--- src/rtl/timer_pkg.sv ---
// ============================================================================
// Module      : timer_pkg
// Description : Shared types and constants for the timer controller.
// Revision    : 1.0 - initial release
// ============================================================================
`default_nettype none

package timer_pkg;

  // Width of the counter and terminal-count value when not overridden
  localparam int unsigned DEFAULT_WIDTH = 4;

  // Controller states
  typedef enum logic [1:0] {
    ST_IDLE   = 2'd0,
    ST_RUN    = 2'd1,
    ST_PAUSED = 2'd2,
    ST_DONE   = 2'd3
  } state_e;

endpackage : timer_pkg

`default_nettype wire

--- src/rtl/timer_cnt.sv ---
// ============================================================================
// Module      : timer_cnt
// Description : WIDTH-bit up-counter with synchronous clear and enable.
//               Clear takes precedence over enable.
// Revision    : 1.0 - initial release
// ============================================================================
`default_nettype none

module timer_cnt #(
  parameter int unsigned WIDTH = timer_pkg::DEFAULT_WIDTH
) (
  input  logic             clk,
  input  logic             rst_n,
  input  logic             clr_i,
  input  logic             en_i,
  output logic [WIDTH-1:0] count_o
);

  logic [WIDTH-1:0] count_q;

  // Counter register: clear wins, otherwise increment when enabled
  always_ff @(posedge clk or negedge rst_n) begin
    if (!rst_n) begin
      count_q <= '0;
    end else if (clr_i) begin
      count_q <= '0;
    end else if (en_i) begin
      count_q <= count_q + WIDTH'(1);
    end
  end

  assign count_o = count_q;

endmodule : timer_cnt

`default_nettype wire

--- src/rtl/timer_ctrl.sv ---
// ============================================================================
// Module      : timer_ctrl
// Description : Run/pause/abort controller around an up-counter with a
//               shadowed terminal count and one-shot / periodic modes.
// Revision    : 1.0 - initial release
// ============================================================================
`default_nettype none

module timer_ctrl
  import timer_pkg::*;
#(
  parameter int unsigned WIDTH = DEFAULT_WIDTH
) (
  input  logic             clk,
  input  logic             rst_n,
  input  logic             cfg_load,
  input  logic [WIDTH-1:0] cfg_limit,
  input  logic             cfg_periodic,
  input  logic             start,
  input  logic             pause,
  input  logic             abort,
  output logic [WIDTH-1:0] count,
  output logic             busy,
  output logic             tick,
  output logic             done
);

  state_e           state_q;
  logic [WIDTH-1:0] limit_q;
  logic             periodic_q;
  logic             tick_q;
  logic             busy_q;
  logic             done_q;

  logic             cnt_clr;
  logic             cnt_en;
  logic             at_limit;

  // The counter output is the only copy of the count; the FSM compares it
  assign at_limit = (count == limit_q);

  // Counter control: abort > pause > terminal count > increment
  always_comb begin
    cnt_clr = 1'b0;
    cnt_en  = 1'b0;
    case (state_q)
      ST_IDLE, ST_DONE: begin
        cnt_clr = abort | start;
      end
      ST_RUN: begin
        if (abort) begin
          cnt_clr = 1'b1;
        end else if (pause) begin
          cnt_clr = 1'b0;
        end else if (at_limit) begin
          // periodic reloads to zero; one-shot holds the limit value
          cnt_clr = periodic_q;
        end else begin
          cnt_en = 1'b1;
        end
      end
      ST_PAUSED: begin
        cnt_clr = abort;
      end
      default: begin
        cnt_clr = 1'b1;
      end
    endcase
  end

  // State machine, shadow configuration and registered status outputs
  always_ff @(posedge clk or negedge rst_n) begin
    if (!rst_n) begin
      state_q    <= ST_IDLE;
      limit_q    <= '1;
      periodic_q <= 1'b0;
      tick_q     <= 1'b0;
      busy_q     <= 1'b0;
      done_q     <= 1'b0;
    end else begin
      tick_q <= 1'b0;
      case (state_q)
        ST_IDLE, ST_DONE: begin
          // config is only writable while no run is in progress
          if (cfg_load) begin
            limit_q    <= cfg_limit;
            periodic_q <= cfg_periodic;
          end
          if (abort) begin
            state_q <= ST_IDLE;
            done_q  <= 1'b0;
          end else if (start) begin
            state_q <= ST_RUN;
            busy_q  <= 1'b1;
            done_q  <= 1'b0;
          end
        end
        ST_RUN: begin
          if (abort) begin
            state_q <= ST_IDLE;
            busy_q  <= 1'b0;
          end else if (pause) begin
            state_q <= ST_PAUSED;
          end else if (at_limit) begin
            tick_q <= 1'b1;
            if (!periodic_q) begin
              state_q <= ST_DONE;
              busy_q  <= 1'b0;
              done_q  <= 1'b1;
            end
          end
        end
        ST_PAUSED: begin
          if (abort) begin
            state_q <= ST_IDLE;
            busy_q  <= 1'b0;
          end else if (!pause) begin
            state_q <= ST_RUN;
          end
        end
        default: begin
          state_q <= ST_IDLE;
          busy_q  <= 1'b0;
          done_q  <= 1'b0;
        end
      endcase
    end
  end

  timer_cnt #(
    .WIDTH (WIDTH)
  ) u_cnt (
    .clk     (clk),
    .rst_n   (rst_n),
    .clr_i   (cnt_clr),
    .en_i    (cnt_en),
    .count_o (count)
  );

  assign tick = tick_q;
  assign busy = busy_q;
  assign done = done_q;

endmodule : timer_ctrl

`default_nettype wire

--- config.mk ---
export PLATFORM = asap7
export DESIGN_NAME = timer_ctrl
export DESIGN_NICKNAME = d
export VERILOG_FILES = /design/src/rtl/timer_pkg.sv /design/src/rtl/timer_cnt.sv /design/src/rtl/timer_ctrl.sv
export SDC_FILE = /design/constraint.sdc
export NUM_CORES = 1
export LEC_CHECK = 0
export ABC_AREA = 1
export BUFFER_PORTS_ARGS = -buffer_cell BUFx2_ASAP7_75t_R
export CORE_MARGIN = 1
export CORE_UTILIZATION = 56
export CORNER = BC
export DETAILED_ROUTE_END_ITERATION = 8
export PLACE_DENSITY = 0.83
export SETUP_SLACK_MARGIN = 10.0
export SLEW_MARGIN = 25
export SYNTH_ARGS = -nofsm -noshare
export SYNTH_HDL_FRONTEND = slang
export SYNTH_SLANG_ARGS = --single-unit
--- constraint.sdc ---
# times in ps, capacitances in fF
create_clock -name clk -period 180 [get_ports clk]
set_input_delay 18 -clock clk [delete_from_list [all_inputs] [get_ports clk]]
set_output_delay 18 -clock clk [all_outputs]
set_load 1 [all_outputs]
==> flow_summary.json, run 1 <==
{
  "rows": 19,
  "synth_seq_area_share_pct": 34.7,
  "power.density_cell_area_mw_per_mm2": 40000,
  "synth.most_common_cell": "NOR2x1",
  "place_area_um2": 18.3,
  "ys_async_sr_fraction_pct": 100,
  "final-max-slew-violation-count": 0,
  "pwr-share-seq_pct": 23.7,
  "synth_compound_area_share_pct": 16.3,
  "worstPathRequired_ps": 199,
  "vias": 1091,
  "drive_above_1_share_pct": 41.7,
  "finClkSkew_ps": 2.66,
  "die_y_um": 7.23,
  "synth.top_cells.by_count": "NOR2x1 (19), DFFASRHQNx1 (14), INVx1 (11), AO21x1 (8), NAND2x1 (8)",
  "multi_input_area_um2": 8.86,
  "swShare_pct": 45.6,
  "cts_max_path_buffers": 2,
  "vdd_ir_drop_max_mv": 17.2,
  "min_path_type": "primary input to flop",
  "worstMarginPinSlew_ps": 49.4,
  "syn_inst": 112,
  "grt-ovfl-total": 0,
  "dr.pass1.iters": 4,
  "cp-start-kind": "flop",
  "syn_area_um2": 15.3,
  "gp_congestion": 0.493,
  "die_width_um": 7.23,
  "critical_path.max_stage_delay_ps": 55,
  "crit_type": "flop to flop",
  "rr_startpoint": "u_cnt.count_o[2]$_DFFE_PN0P_",
  "antenna_left": 0,
  "htreeDepth": 1,
  "combPwrFrac_pct": 65.8,
  "power_frac_clock_pct": 10.6,
  "post_drt_wl_per_cell_um": 1.32,
  "dp_hpwl_um": 192,
  "ys_ff_latch": 14,
  "cts_tree": "done",
  "fin_area_um2": 20.7,
  "wirelength_um": 272,
  "n_antenna_cell": 0,
  "io_pins": 18,
  "rsz0062_at_grt": "yes",
  "hold_viol_final": 0,
  "root_buffer": "BUFx2",
  "cts_sinks": 14,
  "clk_pin_slew_ps": 20,
  "fin_tns_setup_ps": 0,
  "cts_made_buffers": 3,
  "synth_comb_area_leader": "simple AND/OR/NAND/NOR gates",
  "critPathMaxFanout": 4,
  "yosysTopAreaCell": "DFFASRHQNx1",
  "cp_top_family": "flip-flops",
  "dieArea_um2": 52.2,
  "synth-xor-area-share_pct": 8.76,
  "synth-simple-area-share_pct": 31.7,
  "synthAdderAreaFrac_pct": 0,
  "cp_common_cell": "NAND2x2",
  "setup.worst_path.start": "u_cnt.count_o[2]$_DFFE_PN0P_",
  "final.setup.worst_slack_ps": 4.55,
  "ys_warn_count": 1,
  "hold_ws_ps": 8.38,
  "internal-power_uw": 450,
  "cp_data_arrival_time_ps": 194,
  "path_cells": "XOR2x2 -> NOR2x1 -> AOI21x1 -> NAND2x2 -> NAND2x2 -> NAND2x1 -> OAI21x1",
  "fin_nets": 180,
  "cap_violations": 0,
  "end_kind": "flop",
  "grt_pass1_vias": 1009,
  "pre_cts_ws_ps": 4.15,
  "p_leak_nw": 11.2,
  "area_growth_pct": 35.1,
  "netlist_top_cells_area": "DFFASRHQNx1 (35%), NOR2x1 (11%), OAI21x1 (5.3%), NAND2x2 (4.8%), AO21x1 (4.6%)",
  "path_buf_inv": 0,
  "switchingPower_uw": 377,
  "via_per_inst": 5.30,
  "fillers": 120,
  "fmax_mhz": 5700,
  "setup_viol": 0,
  "synthFlopType": "DFFASRHQNx1",
  "core_area_um2": 26.6,
  "power_uw": 827,
  "route.detailed.drc": 0,
  "register_area_um2": 5.31,
  "grt_max_degree": 15,
  "drtIter0Drc": 12,
  "start_util_pct": 57.6,
  "fin_crit_sh_pct": 97.5,
  "insertion_delay_ps": 32,
  "ys_types": 25,
  "synth_top_area_share_pct": 34.7,
  "slowest_stage": "DFFASRHQNx1",
  "slew-limit-headroom_pct": 84.6,
  "period_minus_slack_ps": 175,
  "avgSynthCellArea_um2": 0.137,
  "outcome": "finished clean",
  "min-delay-start": "pause",
  "port_buffers": 17,
  "grt_pass1_wl_um": 403,
  "gr-usage-all-layers_pct": 6.11
}
## cells in the final DEF, fill, tap and decap left out, drive strengths merged
cell	instances
NAND2	13
AOI211	1
BUF	46
AO21	9
NOR2	22
XOR2	4
AND3	4
NOR3	2
AOI21	6
DFFASRHQN	14
NAND3	3
TIEHI	14
OAI21	7
AND2	2
INV	17
XNOR2	4
## cells by family (layout without fill, tap and decap cells)
group                     after synthesis  after routing
AOI/OAI and AO/OA                      23             23
xor gates and xnor gates                8              8
buffers and inverters                  20             63
DFF                                    14             14
other                                   1             14
and+or+nand+nor                        46             46
## routing by layer
metal	wire, um	GRT usage, %	up-vias
M3	139	12.7	45
M7	0	0	-
M2	102	12.2	591
M4	17	2.19	17
M5	12	2.82	0
M6	0	0	0
M1	-	-	438
## worst min-delay path, delay by kind of cell
kind | cells | cell delay, ps
buffers and inverters | 1 | 13
AOI/OAI and AO/OA | 2 | 22
## flip-flops by register name, summed over array words and instances (netlist names)
register,cells
limit_q,4
u_cnt.count_o,4
state_q,2
busy,1
done,1
periodic_q,1
tick,1
## power by group through the flow
stage / logic, mW / clock network (mW) / registers [mW]
6_report: 0.544 / 0.0874 / 0.196
3_3_place_gp: 0.420 / 0 / 0.199
2_1_floorplan: 0.384 / 0 / 0.194
5_1_grt: 0.565 / 0.0908 / 0.199
4_1_cts: 0.451 / 0.0874 / 0.196
3_5_place_dp: 0.424 / 0 / 0.200
## repair_timing
item,in CTS,in global routing
cloned,0,0
pin swaps,3,13
setup buffers,2,11
setup endpoints to repair,5,8
hold buffers,6,1
resized for setup,2,4
hold endpoints to repair,19,2
## final cells by class
| class | instances | area share, % |
|---|---|---|
| flip-flops and latches | 14 | 25.7 |
| well taps | 38 | 5.36 |
| repair buffers | 42 | 16.9 |
| multi-input cells | 77 | 42.8 |
| clock buffers | 4 | 1.90 |
| tie cells | 14 | 2.96 |
| inverters | 17 | 4.37 |
## stage by stage
stage | util, % | std cells
3_5_place_dp | 68.8 | 182
6_report | 77.8 | 206
4_1_cts | 73.0 | 194
2_1_floorplan | - | 125
3_3_place_gp | 68.8 | 182
5_1_grt | 77.8 | 206
## final timing paths
kind,slack [ps],cells after the start,to
worst max-delay path,5,7,state_q[1]$_DFFE_PN0P_
worst min-delay path,8,3,state_q[0]$_DFFE_PN0P_
worst max register to register,5,7,state_q[1]$_DFFE_PN0P_
worst min register to register,46,3,done$_DFFE_PN0P_
max in group asynchronous,140,3,limit_q[0]$_DFFE_PN1P_
min in group asynchronous,11,3,u_cnt.count_o[1]$_DFFE_PN0P_
(Power assumes the default switching activity.)
==> run 2: changes to the inputs <==
==> constraint.sdc (replaced) <==
# times in ps, capacitances in fF
create_clock -name clk -period 180 [get_ports clk]
set_input_delay 0 -clock clk [delete_from_list [all_inputs] [get_ports clk]]
set_output_delay 0 -clock clk [all_outputs]
set_load 1 [all_outputs]
==> run 2 against run 1 <==
  * Sequential share of layout area is 1.3 points lower
  * Largest cell class unchanged
  * Critical path type unchanged
  * Largest power group unchanged
  * Highest routed layer unchanged
  * Power rose by 4.1%
  * Cell area is 5.4% higher
==> flow_summary.json, run 2 (synthesis results as in run 1) <==
{
  "r2r_slack_ps": 3,
  "cp-start-kind": "flop",
  "wirelength_um": 306,
  "hold_viol_final": 0,
  "grt-ovfl-total": 0,
  "cts_sinks": 14,
  "critPathMaxFanout": 4,
  "drtIter0Drc": 17,
  "route.detailed.drc": 0,
  "end_kind": "flop",
  "place_area_um2": 18.3,
  "dp_hpwl_um": 192,
  "port_buffers": 17,
  "finClkSkew_ps": 2.06,
  "fillers": 108,
  "slew-limit-headroom_pct": 83.9,
  "pwr-share-seq_pct": 23.0,
  "worstPathRequired_ps": 199,
  "via_per_inst": 5.44,
  "dr.pass1.iters": 2,
  "root_buffer": "BUFx2",
  "fmax_mhz": 5660,
  "final_cell_mix": "BUFx2 (38), BUFx3 (16), NOR2x1 (14), DFFASRHQNx1 (14), TIEHIx1 (14)",
  "switchingPower_uw": 395,
  "min_path_type": "primary input to flop",
  "swShare_pct": 45.9,
  "die_width_um": 7.23,
  "clk_pin_slew_ps": 20,
  "core_area_um2": 26.6,
  "htreeDepth": 1,
  "reg2reg_depth": 7,
  "grt_max_degree": 15,
  "cts_max_path_buffers": 2,
  "cts_made_buffers": 3,
  "setup_viol": 0,
  "crit_type": "flop to flop",
  "drive_above_1_share_pct": 47.8,
  "cts_tree": "done",
  "power_frac_clock_pct": 10.1,
  "rsz0062_at_grt": "yes",
  "period_minus_slack_ps": 177,
  "grt_pass1_vias": 1131,
  "final-max-slew-violation-count": 0,
  "rows": 19,
  "cap_violations": 0,
  "final.setup.worst_slack_ps": 3.47,
  "dieArea_um2": 52.2,
  "power.density_cell_area_mw_per_mm2": 39500,
  "gp_congestion": 0.493,
  "fin_nets": 192,
  "start_util_pct": 57.6,
  "cp_data_arrival_time_ps": 196,
  "internal-power_uw": 466,
  "die_y_um": 7.23,
  "fin_area_um2": 21.8,
  "r2r_end": "state_q[1]$_DFFE_PN0P_",
  "outcome": "finished clean",
  "rr_startpoint": "limit_q[2]$_DFFE_PN1P_",
  "gr-usage-all-layers_pct": 6.82,
  "p_leak_nw": 11.9,
  "whs_path_depth": 4,
  "combPwrFrac_pct": 66.9,
  "vias": 1186,
  "min-delay-start": "cfg_limit[0]",
  "pre_cts_ws_ps": 4.15,
  "fin_crit_sh_pct": 98.1,
  "worstMarginPinSlew_ps": 51.4,
  "n_antenna_cell": 0,
  "multi_input_area_um2": 9.10,
  "insertion_delay_ps": 32,
  "grt_pass1_wl_um": 452,
  "io_pins": 18,
  "post_drt_wl_per_cell_um": 1.40,
  "vdd_ir_drop_max_mv": 19.0,
  "register_area_um2": 5.31,
  "final_common_cell": "BUFx2",
  "hold_end": "limit_q[0]$_DFFE_PN1P_",
  "area_growth_pct": 42.5,
  "antenna_left": 0,
  "utilization_pct": 82.0
}
[run 2: cell type report]
| class | instances | area share, % |
|---|---|---|
| inverter | 17 | 4.14 |
| sequential | 14 | 24.3 |
| timing repair buffer | 54 | 20.1 |
| tap | 38 | 5.08 |
| multi-input combinational | 77 | 41.7 |
| tie | 14 | 2.81 |
| clock buffer | 4 | 1.80 |
[run 2: worst max-delay path, cell delays in order (launching register included)]
cell         delay, ps
DFFASRHQNx1         56
XOR2x2              30
NOR2x1              10
AOI21x1             18
NAND2x2             13
NAND2x2             17
NAND2x1             11
OAI21x1              7
[run 2: what timing repair did]
item                                   in CTS  in global routing
setup endpoints to repair                   5                  8
pin swaps                                   3                 21
endpoints found under the hold margin      22                  0
setup buffers                               2                 12
resized for setup                           2                  7
hold buffers                               18                  0
[run 2: how the worst max path moves through the flow]
| stage | startpoint | to | slack (ps) | depth (start not counted) |
|---|---|---|---|---|
| after floorplan | u_cnt.count_o[3]$_DFFE_PN0P_ | u_cnt.count_o[2]$_DFFE_PN0P_ | 13 | 7 |
| after global placement | state_q[1]$_DFFE_PN0P_ | state_q[0]$_DFFE_PN0P_ | 5 | 8 |
| after detailed placement | state_q[1]$_DFFE_PN0P_ | state_q[1]$_DFFE_PN0P_ | 4 | 8 |
| after CTS | state_q[0]$_DFFE_PN0P_ | state_q[1]$_DFFE_PN0P_ | 7 | 7 |
| after global routing | state_q[0]$_DFFE_PN0P_ | state_q[0]$_DFFE_PN0P_ | -2 | 8 |
| final | limit_q[2]$_DFFE_PN1P_ | state_q[1]$_DFFE_PN0P_ | 3 | 7 |
[run 2: per-stage QoR]
step	power (mW)	hold WS (ps)	setup TNS, ps	std cells
2_1_floorplan	0.578	-25.8	0	125
3_3_place_gp	0.618	5.61	0	182
6_report	0.861	2.00	0	218
5_1_grt	0.889	1.66	-3.63	218
3_5_place_dp	0.624	5.33	0	182
4_1_cts	0.741	1.14	0	206
[run 2: layer usage]
layer | wire length, um | track usage, % | up-vias
M2 | 108 | 12.9 | 633
M4 | 26 | 2.36 | 19
M6 | 0 | 0 | 0
M3 | 158 | 15.3 | 73
M1 | - | - | 461
M7 | 0 | 0 | -
M5 | 13 | 2.66 | 0
[run 2: power groups by stage]
stage	clock network [mW]	logic [mW]	registers [mW]
final	0.0872	0.576	0.198
after global routing	0.0908	0.597	0.201
after CTS	0.0874	0.458	0.196
after detailed placement	0	0.424	0.200
after global placement	0	0.420	0.199
after floorplan	0	0.384	0.194
==> run 3: changes to the inputs <==
--- a/config.mk
+++ b/config.mk
@@ -6,7 +6,7 @@
 export NUM_CORES = 1
 export LEC_CHECK = 0
 export ABC_AREA = 1
-export BUFFER_PORTS_ARGS = -buffer_cell BUFx2_ASAP7_75t_R
+export BUFFER_PORTS_ARGS = -buffer_cell BUFx4_ASAP7_75t_R
 export CORE_MARGIN = 1
 export CORE_UTILIZATION = 56
 export CORNER = BC
==> run 3 against run 2 <==
  * Critical path depth did not move
  * Critical endpoint unchanged
  * Cell area fell by 3.1%
  * Global-route usage rose by 0.64 points
  * Final cell count fell by 3.7%
==> flow_summary.json, run 3 (synthesis results as in run 1) <==
{
  "outcome": "finished clean",
  "cts_tree": "done",
  "cts_made_buffers": 3,
  "via_per_inst": 5.31,
  "post_drt_wl_per_cell_um": 1.39,
  "pre_cts_ws_ps": 4.92,
  "port_buffers": 17,
  "path_cells": "NAND2x2 -> NAND2x1 -> NOR2x1 -> AOI211x1 -> NAND2x2 -> NAND2x1 -> OAI21x1",
  "slowest_stage": "DFFASRHQNx1",
  "dp_hpwl_um": 209,
  "wirelength_um": 291,
  "utilization_pct": 79.4,
  "register_area_um2": 5.31,
  "root_buffer": "BUFx2",
  "htreeDepth": 1,
  "n_antenna_cell": 0,
  "dr.pass1.iters": 2,
  "critPathMaxFanout": 6,
  "antenna_left": 0,
  "cap_violations": 0,
  "grt_max_degree": 15,
  "vias": 1116,
  "cp_data_arrival_time_ps": 196,
  "fillers": 118,
  "worstMarginPinSlew_ps": 50.6,
  "fin_tns_setup_ps": 0,
  "slew-limit-headroom_pct": 84.2,
  "power.density_cell_area_mw_per_mm2": 36500,
  "fmax_mhz": 5670,
  "vdd_ir_drop_max_mv": 20.1,
  "gr-usage-all-layers_pct": 7.46,
  "area_growth_pct": 38.0,
  "route.detailed.drc": 0,
  "path_buf_inv": 0,
  "multi_input_area_um2": 8.86,
  "gp_congestion": 0.482,
  "end_kind": "flop",
  "place_area_um2": 18.9,
  "grt_pass1_wl_um": 478,
  "grt_pass1_vias": 1196,
  "fin_nets": 185,
  "cp-start-kind": "flop",
  "drtIter0Drc": 30,
  "io_pins": 18,
  "period_minus_slack_ps": 176,
  "final_cell_mix": "BUFx2 (20), NOR2x1 (17), BUFx4 (17)",
  "critical_path.max_stage_delay_ps": 56,
  "clk_pin_slew_ps": 18,
  "setup_viol": 0,
  "fin_crit_sh_pct": 97.9,
  "core_area_um2": 26.6,
  "insertion_delay_ps": 31,
  "die_y_um": 7.23,
  "grt-ovfl-total": 0,
  "final.setup.worst_slack_ps": 3.69,
  "start_util_pct": 57.6,
  "power_uw": 771,
  "drive_above_1_share_pct": 43.0,
  "cp_top_family": "simple AND/OR/NAND/NOR gates",
  "p_leak_nw": 11.3,
  "hold_viol_final": 0,
  "crit_type": "flop to flop",
  "min_path_type": "primary input to flop",
  "finClkSkew_ps": 2.47,
  "fin_area_um2": 21.1,
  "r2r_slack_ps": 4,
  "dieArea_um2": 52.2,
  "rows": 19,
  "die_width_um": 7.23,
  "rsz0062_at_grt": "yes",
  "final_common_cell": "BUFx2",
  "worstPathRequired_ps": 200,
  "cts_sinks": 14,
  "cts_max_path_buffers": 2,
  "final-max-slew-violation-count": 0
}
[run 3: changes by cell type in the layout (fill, tap and decap cells not counted), sizes merged]
cell	before	now
BUF	58	50
[run 3: path summary, 6_finish.rpt]
kind | from | end | cells after the start
min in group asynchronous | rst_n | state_q[0]$_DFFE_PN0P_ | 4
max reg2reg | state_q[1]$_DFFE_PN0P_ | state_q[1]$_DFFE_PN0P_ | 7
min | start | busy$_DFFE_PN0P_ | 5
min reg2reg | done$_DFFE_PN0P_ | done$_DFFE_PN0P_ | 3
max in group asynchronous | rst_n | limit_q[1]$_DFFE_PN1P_ | 4
max | state_q[1]$_DFFE_PN0P_ | state_q[1]$_DFFE_PN0P_ | 7
[run 3: report_power, final]
group	internal [mW]	switching (mW)
Clock	0.0226	0.0358
Combinational	0.230	0.285
Sequential	0.150	0.0480
[run 3: metal layers]
layer  routed length, um  global-route usage (%)  vias to the layer above
M1                     -                       -                      447
M2                    89                    13.2                      602
M3                   166                    17.8                       48
M4                    22                    1.87                       19
M5                    13                    3.16                        0
M6                     0                       0                        0
M7                     0                       0                        -
[run 3: final cells by class]
cell class	count	area share (%)
multi-input cells	77	42.0
flip-flops and latches	14	25.1
repair buffers	47	19.5
well taps	38	5.25
inverters	17	4.28
tie cells	14	2.90
clock buffers	3	1.04
[run 3: worst min-delay path: cells and delay by family]
kind | cells | cell delay [ps]
buffers and inverters | 2 | 23
and+or+nand+nor | 2 | 15
AOI/OAI and AO/OA | 1 | 9
[run 3: what timing repair did]
item | 4_1_cts | 5_1_grt
setup endpoints to repair | 6 | 8
endpoints found under the hold margin | 21 | 0
setup buffers | 5 | 2
gates resized for setup | 1 | 2
hold buffers | 17 | 0
pin swaps | 3 | 5
[run 3: stage by stage]
stage               instances  hold WS [ps]
floorplan                 125         -25.8
global placement          183          9.54
detailed placement        183          9.16
CTS                       208          1.79
global route              210          2.21
finish                    210          2.23
